===== src/rtl/urna_pkg.sv =====
// Shared definitions for the ballot-box vote-collection core: FSM state
// encoding, default candidate code table and readout-index offsets.
package urna_pkg;

    typedef enum logic [2:0] {
        ENTRY0  = 3'd0,
        ENTRY1  = 3'd1,
        ENTRY2  = 3'd2,
        COMMIT  = 3'd3,
        TALLY   = 3'd4,
        RESULTS = 3'd5
    } urna_state_t;

    // Four candidates: index 0 = 10, 1 = 13, 2 = 17, 3 = 51 (BCD)
    localparam logic [31:0] DEFAULT_CAND_CODES = {8'h51, 8'h17, 8'h13, 8'h10};

    // Readout selects beyond the candidate range are offsets from N_CAND
    localparam int RD_NULL  = 0;
    localparam int RD_TOTAL = 1;
    localparam int RD_BLANK = 2;

endpackage


===== src/rtl/urna_sat_counter.sv =====
// Saturating vote counter. Holds at all-ones; a sticky ovf flag records
// that an increment arrived while already saturated (a lost vote).
module urna_sat_counter #(
    parameter int CNT_W = 8
) (
    input  logic             clk,
    input  logic             rst_n,
    input  logic             inc,
    output logic [CNT_W-1:0] count,
    output logic             ovf
);

    localparam logic [CNT_W-1:0] CNT_MAX = '1;

    logic [CNT_W-1:0] count_reg;
    logic             ovf_reg;

    // Increment until saturated, then flag every further increment
    always_ff @(posedge clk or negedge rst_n) begin
        if (!rst_n) begin
            count_reg <= '0;
            ovf_reg   <= 1'b0;
        end else if (inc) begin
            if (count_reg == CNT_MAX) begin
                ovf_reg <= 1'b1;
            end else begin
                count_reg <= count_reg + 1'b1;
            end
        end
    end

    assign count = count_reg;
    assign ovf   = ovf_reg;

endmodule


===== src/rtl/urna_core_param.sv =====
// Vote-collection core: two-digit BCD entry, per-candidate/null/total
// tallies, sequential winner scan and a registered readout port.
// Optional blank-vote support is compiled in with URNA_BLANK_VOTE_EN.
module urna_core_param
    import urna_pkg::*;
#(
    parameter int                  N_CAND     = 4,
    parameter int                  CNT_W      = 8,
    parameter logic [N_CAND*8-1:0] CAND_CODES = DEFAULT_CAND_CODES,
    localparam int                 RD_W       = $clog2(N_CAND + 3),
    localparam int                 WIN_W      = $clog2(N_CAND)
) (
    input  logic             clk,
    input  logic             rst_n,
    input  logic             digit_vld,
    input  logic [3:0]       digit,
    input  logic             correct_i,
    input  logic             confirm_i,
    input  logic             finalize_i,
`ifdef URNA_BLANK_VOTE_EN
    input  logic             blank_i,
`endif
    input  logic [RD_W-1:0]  rd_idx,
    output logic [2:0]       state_o,
    output logic [3:0]       dig_hi,
    output logic [3:0]       dig_lo,
    output logic             vote_ack,
    output logic [CNT_W-1:0] rd_count,
    output logic             results_vld,
    output logic [WIN_W-1:0] winner_idx,
    output logic             tie,
    output logic             ovf
);

    localparam int SCAN_W = $clog2(N_CAND + 1);

    urna_state_t       state_reg, state_next;
    logic [3:0]        dig_hi_reg, dig_lo_reg;
    logic              digit_ok, in_entry, commit, commit_blank;
    logic [SCAN_W-1:0] scan_reg;
    logic [CNT_W-1:0]  best_reg, scan_cnt;
    logic [WIN_W-1:0]  best_idx_reg;
    logic              tie_reg;
    logic [CNT_W-1:0]  rd_next, rd_count_reg;

    logic [CNT_W-1:0]  cnt [N_CAND];
    logic [N_CAND-1:0] cand_inc, cand_ovf;
    logic [CNT_W-1:0]  null_cnt, total_cnt;
    logic              null_ovf, total_ovf;

    assign digit_ok = digit_vld && (digit <= 4'd9);
    assign in_entry = (state_reg == ENTRY0) || (state_reg == ENTRY1) || (state_reg == ENTRY2);
    assign commit   = (state_reg == COMMIT);

    // State register
    always_ff @(posedge clk or negedge rst_n) begin
        if (!rst_n) state_reg <= ENTRY0;
        else        state_reg <= state_next;
    end

    // Next state: finalize > correct > blank > confirm > digit while entering
    always_comb begin
        state_next = state_reg;
        case (state_reg)
            ENTRY0, ENTRY1, ENTRY2: begin
                if (finalize_i)                                 state_next = TALLY;
                else if (correct_i)                             state_next = ENTRY0;
`ifdef URNA_BLANK_VOTE_EN
                else if (blank_i && state_reg == ENTRY0)        state_next = COMMIT;
`endif
                else if (confirm_i && state_reg == ENTRY2)      state_next = COMMIT;
                else if (digit_ok && state_reg == ENTRY0)       state_next = ENTRY1;
                else if (digit_ok && state_reg == ENTRY1)       state_next = ENTRY2;
            end
            COMMIT:  state_next = ENTRY0;
            TALLY:   if (scan_reg == SCAN_W'(N_CAND)) state_next = RESULTS;
            RESULTS: state_next = RESULTS;
            default: state_next = ENTRY0;
        endcase
    end

    // FSM outputs decoded directly from the current state
    always_comb begin
        vote_ack    = (state_reg == COMMIT);
        results_vld = (state_reg == RESULTS);
    end

    // Digit capture; cleared on correct, finalize and after each commit
    always_ff @(posedge clk or negedge rst_n) begin
        if (!rst_n) begin
            dig_hi_reg <= 4'd0;
            dig_lo_reg <= 4'd0;
        end else if ((in_entry && (finalize_i || correct_i)) || commit) begin
            dig_hi_reg <= 4'd0;
            dig_lo_reg <= 4'd0;
        end else if (state_reg == ENTRY0 && state_next == ENTRY1) begin
            dig_hi_reg <= digit;
        end else if (state_reg == ENTRY1 && state_next == ENTRY2) begin
            dig_lo_reg <= digit;
        end
    end

    // One counter per candidate, incremented on a code match during COMMIT
    generate
        for (genvar gi = 0; gi < N_CAND; gi++) begin : g_cand
            assign cand_inc[gi] = commit && !commit_blank &&
                                  ({dig_hi_reg, dig_lo_reg} == CAND_CODES[8*gi +: 8]);
            urna_sat_counter #(.CNT_W(CNT_W)) u_cnt (
                .clk   (clk),
                .rst_n (rst_n),
                .inc   (cand_inc[gi]),
                .count (cnt[gi]),
                .ovf   (cand_ovf[gi])
            );
        end
    endgenerate

    urna_sat_counter #(.CNT_W(CNT_W)) u_null (
        .clk   (clk),
        .rst_n (rst_n),
        .inc   (commit && !commit_blank && (cand_inc == '0)),
        .count (null_cnt),
        .ovf   (null_ovf)
    );

    urna_sat_counter #(.CNT_W(CNT_W)) u_total (
        .clk   (clk),
        .rst_n (rst_n),
        .inc   (commit),
        .count (total_cnt),
        .ovf   (total_ovf)
    );

`ifdef URNA_BLANK_VOTE_EN
    logic [CNT_W-1:0] blank_cnt;
    logic             blank_ovf, commit_blank_reg;

    // Remember that the coming COMMIT was entered through the blank key
    always_ff @(posedge clk or negedge rst_n) begin
        if (!rst_n) commit_blank_reg <= 1'b0;
        else        commit_blank_reg <= (state_reg == ENTRY0) && (state_next == COMMIT);
    end

    assign commit_blank = commit_blank_reg;

    urna_sat_counter #(.CNT_W(CNT_W)) u_blank (
        .clk   (clk),
        .rst_n (rst_n),
        .inc   (commit && commit_blank),
        .count (blank_cnt),
        .ovf   (blank_ovf)
    );

    assign ovf = (|cand_ovf) | null_ovf | total_ovf | blank_ovf;
`else
    assign commit_blank = 1'b0;
    assign ovf          = (|cand_ovf) | null_ovf | total_ovf;
`endif

    // Counter value under the scan pointer (zero once past the last one)
    always_comb begin
        scan_cnt = '0;
        for (int i = 0; i < N_CAND; i++) begin
            if (scan_reg == SCAN_W'(i)) scan_cnt = cnt[i];
        end
    end

    // Winner scan: one candidate per cycle, results frozen after the scan
    always_ff @(posedge clk or negedge rst_n) begin
        if (!rst_n) begin
            scan_reg     <= '0;
            best_reg     <= '0;
            best_idx_reg <= '0;
            tie_reg      <= 1'b0;
        end else if (state_reg != TALLY && state_next == TALLY) begin
            scan_reg     <= '0;
            best_reg     <= '0;
            best_idx_reg <= '0;
            tie_reg      <= 1'b1;
        end else if (state_reg == TALLY && scan_reg != SCAN_W'(N_CAND)) begin
            if (scan_cnt > best_reg) begin
                best_reg     <= scan_cnt;
                best_idx_reg <= scan_reg[WIN_W-1:0];
                tie_reg      <= 1'b0;
            end else if (scan_cnt == best_reg) begin
                tie_reg <= 1'b1;
            end
            scan_reg <= scan_reg + 1'b1;
        end
    end

    // Readout select: candidates, then null, total, blank; anything else reads 0
    always_comb begin
        rd_next = '0;
        for (int i = 0; i < N_CAND; i++) begin
            if (rd_idx == RD_W'(i)) rd_next = cnt[i];
        end
        if (rd_idx == RD_W'(N_CAND + RD_NULL))  rd_next = null_cnt;
        if (rd_idx == RD_W'(N_CAND + RD_TOTAL)) rd_next = total_cnt;
`ifdef URNA_BLANK_VOTE_EN
        if (rd_idx == RD_W'(N_CAND + RD_BLANK)) rd_next = blank_cnt;
`endif
    end

    // Registered readout, one cycle behind rd_idx
    always_ff @(posedge clk or negedge rst_n) begin
        if (!rst_n) rd_count_reg <= '0;
        else        rd_count_reg <= rd_next;
    end

    assign state_o    = state_reg;
    assign dig_hi     = dig_hi_reg;
    assign dig_lo     = dig_lo_reg;
    assign rd_count   = rd_count_reg;
    assign winner_idx = best_idx_reg;
    assign tie        = tie_reg;

endmodule


===== config.mk =====
export PLATFORM = ihp-sg13g2
export DESIGN_NAME = urna_core_param
export DESIGN_NICKNAME = d
export VERILOG_FILES = /design/src/rtl/urna_pkg.sv /design/src/rtl/urna_sat_counter.sv /design/src/rtl/urna_core_param.sv
export SDC_FILE = /design/constraint.sdc
export NUM_CORES = 1
export LEC_CHECK = 0
export BUFFER_PORTS_ARGS = -buffer_cell sg13g2_buf_2
export CAP_MARGIN = 0
export CORE_ASPECT_RATIO = 1.5
export CORE_MARGIN = 20
export CORE_UTILIZATION = 40
export DETAILED_ROUTE_END_ITERATION = 10
export GPL_TIMING_DRIVEN = 0
export HOLD_SLACK_MARGIN = 0.06
export PLACE_DENSITY = 0.67
export SLEW_MARGIN = 20
export SYNTH_ARGS = -nofsm -noshare
export SYNTH_HDL_FRONTEND = slang
export SYNTH_SLANG_ARGS = --single-unit

===== constraint.sdc =====
create_clock -name clk -period 1.47 [get_ports clk]
set_input_delay 0.147 -clock clk [delete_from_list [all_inputs] [get_ports clk]]
set_output_delay 0.147 -clock clk [all_outputs]
set_load 0.01 [all_outputs]

# Word level (Yosys, flattened, before mapping)
# Cells that the tools add are included.
# Widths: inputs -> output; s select.
[totals]
reg_bits = 87
latch_bits = 0
ram_bits = 0
rom_bits = 0
inputBits = 13
out_inout_bits = 25
word_cells = 146
memories = 0
[op_classes]
add_sub_neg = 7
multipliers = 0
div = 0
magnitude_cmp = 2
n_eq_ne = 31
n_shift = 0
muxes = 34
bitwise_logic = 8
n_reduce_logical = 44
[op_table]
columns = ["operator", "count"]
rows = [
  ["$mux 8", 13],
  ["$add 8x1->8 const B", 6],
  ["$eq 8x8->1 const B", 6],
  ["$reduce_and 2->1", 15],
  ["$eq 8x5->1 const B", 3],
  ["$mux 3", 8],
  ["$eq 3x2->1 const B", 7],
  ["$mux 4", 5],
  ["$eq 3x3->1 const B", 6],
  ["$logic_and 1x1->1", 14],
  ["$eq 3x1->1 const B", 4],
  ["$logic_not 3->1", 3],
  ["$pmux 3 s3", 1],
  ["$eq 8x7->1 const B", 1],
  ["$eq 8x8->1", 1],
  ["$gt 8x8->1", 1],
  ["$reduce_bool 2->1", 4],
  ["$mux 2", 3],
  ["$ne 3x3->1 const B", 2],
  ["$not 1->1", 6],
  ["$le 4x4->1 const B", 1],
  ["$logic_not 4->1", 1],
  ["$logic_or 1x1->1", 4],
  ["$mux 1", 4],
  ["6 further kinds", 7],
]

# Longest topological paths before layout
[depth]
depth_word = 14
ltp_mapped = 10
mapped_depth_nobuf = 8

# Hierarchy
# From an unflattened synthesis, not the netlist that was laid out.
[unflattened]
cells_unflattened = 528
hier_area_um2 = 9080.5
[by_module_without_submodules]
columns = ["module", "instances", "cells_per_inst", "area_each_um2", "seq_area_each_um2"]
rows = [
  ["urna_sat_counter", 6, 40, 778.4, 440.9],
  ["urna_core_param", 1, 288, 4410.2, 1616.6],
]

# Worst setup path after synthesis
# Ideal clock, no wire load.
[synth_timing]
kind = "register -> register"
startpoint = "register scan_reg[0]"
endpoint = "register best_idx_reg[1], in the netlist winner_idx[1]"
setup_ns = 0.122
arrival_time_ns = 1.371
required_ns = 1.348
path_slack_ns = -0.023
stages_incl_launch_ff = 11
path_buffers = 3
period_less_slack_ns = 1.493
cell_sequence = "dfrbpq_1 -> buf_16 -> buf_16 -> mux4_1 -> o21ai_1 -> a22oi_1 -> or2_1 -> and3_1 -> o21ai_1 -> buf_8 -> mux2_1"
[synth_via]
elab_chain_cells = 8
word_cells_on_any_way = 20
classes_between = "1 x order compare; 6 x eq/ne; 7 x mux; 6 x reduce/logical"
[synth_lines]
columns = ["element", "line_no", "text"]
rows = [
  ["start: declaration", "urna_core_param.sv:40", "logic [SCAN_W-1:0] scan_reg;"],
  ["start signal: assignment", "urna_core_param.sv:188", "scan_reg <= scan_reg + 1'b1;"],
  ["$logic_not 3->1", "urna_core_param.sv:164", "if (scan_reg == SCAN_W'(i)) scan_cnt = cnt[i];"],
  ["$mux 8 (4 in series)", "urna_core_param.sv:164", ""],
  ["$gt 8x8->1", "urna_core_param.sv:181", "if (scan_cnt > best_reg) begin"],
  ["$reduce_bool 2->1 (no line)", "--", ""],
  ["$reduce_and 2->1 (no line)", "--", ""],
  ["end signal: assignment", "urna_core_param.sv:183", "best_idx_reg <= scan_reg[WIN_W-1:0];"],
  ["end: declaration", "urna_core_param.sv:42", "logic [WIN_W-1:0] best_idx_reg;"],
]
# Parallel ways exist; a longest one is shown, timed or not.
# A chain may end at the register's enable or synchronous reset.

# Worst setup path after layout
[layout_timing]
startpoint = "register scan_reg[0]"
endpoint = "register best_reg[6]"
[layout_via]
elab_chain_cells = 8
word_cells_on_any_way = 22
classes_between = "1 x order compare; 6 x eq/ne; 9 x mux; 6 x reduce/logical"
[layout_lines]
columns = ["element", "line_no", "text"]
rows = [
  ["$logic_not 3->1", "urna_core_param.sv:164", ""],
  ["$mux 8 (4 in series)", "urna_core_param.sv:164", ""],
  ["$gt 8x8->1 or $mux 8 (tied branches)", "urna_core_param.sv:181", ""],
  ["$reduce_bool 2->1 (no line) or $mux 8 (tied branches)", "--", ""],
  ["$reduce_and 2->1 (no line) or $mux 8 (tied branches)", "--", ""],
  ["end signal: assignment", "urna_core_param.sv:182", "best_reg <= scan_cnt;"],
  ["end: declaration", "urna_core_param.sv:41", "logic [CNT_W-1:0] best_reg, scan_cnt;"],
]
# Parallel ways exist; a longest one is shown, timed or not. The select of a mux whose other input is x is not followed.

==> summary.md <==
| Metric | Value |
|---|---|
| Clk_skew | 0.005557 ns |
| Metal4 Use GR | 0.06406% |
| Crit Path Category | flip-flop to flip-flop |
| Worst setup path end | best_reg[6]$_DFFE_PN0P_ |
| Die Y | roughly 220 um |
| FF-to-FF setup slack | -0.29 ns |
| Lkg Pwr | 0.7407 uW |
| CTS Root Cell | buf_8 |
| CP Launch Type | flip-flop |
| Final Setup Violations | 11 |
| Inst Count DP | ~550 |
| Setup WS pre-CTS | -0.6956 ns |
| GRT overflow | 0 |
| Critical Path AT | between 1.5 and 2 ns |
| Port bufs | 35 |
| R2R Path End | best_reg[6]$_DFFE_PN0P_ |
| Max reg flops | 32 |
| Share of layout cells above drive strength 1 | between 10% and 20% |
| Post-route cell area | about 11,000 um2 |
| CP Data Required Time | between 1.5 and 2 ns |
| Fmax | approximately 0.57 GHz |
| HP Class | input pin to flip-flop |
| Crit path capture type | flip-flop |
| Tmin final | about 1.8 ns |
| Metal2 Resource Use GR | 20.13% |
| Worst-margin pin slew | between 0.3 and 0.4 ns |
| Area delta synth->final | 23.28% |
| Cell row count | 47 |
| Final worst-path cycle share | 119.7% |
| Syn nets | between 500 and 600 |
| TritonCTS clock tree | built |
| Vias | 4,112 |
| Remaining DRCs | 0 |
| # IOs | 38 |
| Max-slew violations | 0 |
| Status | finished, violations left |
| Yosys top cell by area | dfrbpq_1 |
| Vias per cell | 6.445 |
| Largest net degree at the start of global routing | 17 |
| Tapcell count | 0 |
| Final WL | 17,950 um |
| Relative slew margins | between 80% and 90% |
| Dpl cell area | 9388 um2 |
| Clock Path Buffers | 2 |
| Die W | between 150 and 200 um |
| Yosys reg bits | just under 90 |
| Syn Area/Cell | roughly 18 um2 |
| Failing checks | fanout limit, setup timing |
| Synth cell types | 36 |
| Core Util, Final | roughly half |
| Hold depth | 3 |
| Clock insertion delay at the later pin of the skew report | 0.30 ns |
| Sequential fraction of the synthesis area | 48.01% |
| Cell area after synthesis | between 8000 and 9000 um2 |
| H-tree depth | 4 |
| Power Density | roughly 670 nW/um2 |
| Placeable Area | 21,580 um2 |
| Final hold viol count | 0 |
| Initial antenna violation count | 0 |
| DRT iter0 DRCs | roughly 280 |
| Crit path from | scan_reg[0]$_DFFE_PN0P_ |
| CP Max Fanout | 8 |
| DRT Pass-1 Iters | 4 |
| Syn. warnings | 1 |
| Initial Utilization | about two fifths |
| Non-Filler Instances | about 640 |
| RePlAce Congestion | about 0.48 |
| Antenna cell count | 0 |
| Top post-synthesis cells by area | dfrbpq_1 (48%), mux2_1 (6.1%), xnor2_1 (5.1%) |
| Final ANT Viol Nets | 0 |
| Setup WS post-layout | -0.2893 ns |
| Top-area cell type share of the netlist area | around half |
| Grt peak-use layer | Metal2 |
| Routed len/inst | 28.13 um |
| Synth Instances | 490 |
| CTS sink count | 87 |
| RSZ-0062 raised after global routing | yes |
| Vias in the first global route | 3,872 |
| Hpwl dp | 13,430 um |
| Overall Power | ~7300 uW |
| Ys flop type | dfrbpq_1 |
| Metal3 Use GR | 8.438% |
| Max-fanout violation count | 1 |
| Cts bufs inserted | 17 |
| Reg-to-Reg Start | scan_reg[0]$_DFFE_PN0P_ |
| Clk slew on worst S/H paths | 0.03 ns |
| Worst vdd ir | roughly 12 mV |
| Gr usage total | 6.778% |
| Die ar. | ~36,000 um2 |
| Max-Cap Viols | 0 |
| First-pass GRT wire length | approximately 27,000 um |
| R2R depth | 14 |
| Final #Nets | ~640 |
-- layout make-up --
cell class | instances | area [um2]
plain buffers | 28 | 386.5
inverters | 19 | 116.1
multi-input cells | 352 | 4137
flip-flops and latches | 87 | 4269
clock inverters | 9 | 48.99
fillers | 1209 | 10630
repair buffers | 120 | 1194
clock buffers | 23 | 792.9
-- repair_timing --
action / in CTS / in global routing
setup buffers: 31 / 28
setup endpoints to repair: 50 / 33
hold endpoints to repair: 1 / 0
pin swaps: 13 / 17
hold buffers: 2 / 0
gates resized for setup: 27 / 15
-- per-stage QoR --
stage | setup TNS [ns] | hold WS (ns)
2_1_floorplan | -0.01415 | 0.2440
3_3_place_gp | -2.304 | 0.2758
3_5_place_dp | -11.20 | 0.2761
4_1_cts | -2.250 | 0.09667
5_1_grt | -3.738 | 0.09766
6_report | -2.826 | 0.1228
-- cells by family (layout without fill, tap and decap cells) --
group           after synthesis  count (layout)  share of synthesized area, %
mux                          40              40                         10.42
compound gates               70              70                         8.168
xor+xnor                     41              41                         6.704
flops                        87              87                         48.01
simple gates                201             201                         20.75
buf+inv                      51             199                         5.948
-- layout by cell type, fill, tap and decap left out, types with 11 or more instances in the layout --
master and n:
dfrbpq_1 83, o21ai_1 20, nand2_1 25, inv_1 25, and2_1 27, buf_16 21
nor2_1 31, buf_1 83, buf_8 12, nand3_1 31, buf_2 49, and3_1 11
a21oi_1 17, xnor2_1 31, a22oi_1 17, nor2b_1 23, nor3_1 11, mux2_1 30
-- critical path, cell delays in order (launching register included) --
cell and delay, ns:
dfrbpq_2 0.20, buf_16 0.08, buf_16 0.06, mux4_1 0.23
buf_8 0.09, buf_1 0.08, buf_1 0.07, nor2_1 0.05
a221oi_1 0.07, o21ai_1 0.11, a21oi_1 0.07, o21ai_1 0.17
buf_8 0.12, buf_16 0.07, mux2_1 0.15
-- power by group --
group          internal, uW  switching (uW)
Clock                  1690             761
Sequential             3400            84.1
Combinational           828             553
Total                  5920            1400
-- per-layer routing --
metal	share of wire (%)	routed length [um]
Metal5	0	0
Metal4	4.3	780
Metal3	36	6474
Metal2	60	10700
-- cell usage after synthesis (all sizes together), types with 19 or more instances --
cell type  number
dfrbpq         87
buf            32
nor2           32
nand2          31
nand3          31
xnor2          31
mux2           30
and2           28
nor2b          25
o21ai          20
a21oi          19
inv            19
-- worst min path at each step --
stage,start,end,slack (ns)
2_1_floorplan,rst_n,best_reg[0]$_DFFE_PN0P_,0.24
3_3_place_gp,u_null.ovf$_DFFE_PN0P_,u_null.ovf$_DFFE_PN0P_,0.28
3_5_place_dp,u_null.ovf$_DFFE_PN0P_,u_null.ovf$_DFFE_PN0P_,0.28
4_1_cts,digit[0],dig_hi[0]$_DFFE_PN0P_,0.1
5_1_grt,digit[0],dig_hi[0]$_DFFE_PN0P_,0.1
6_report,digit[0],dig_hi[0]$_DFFE_PN0P_,0.12
No activity file was read; power rests on OpenSTA's default activity.
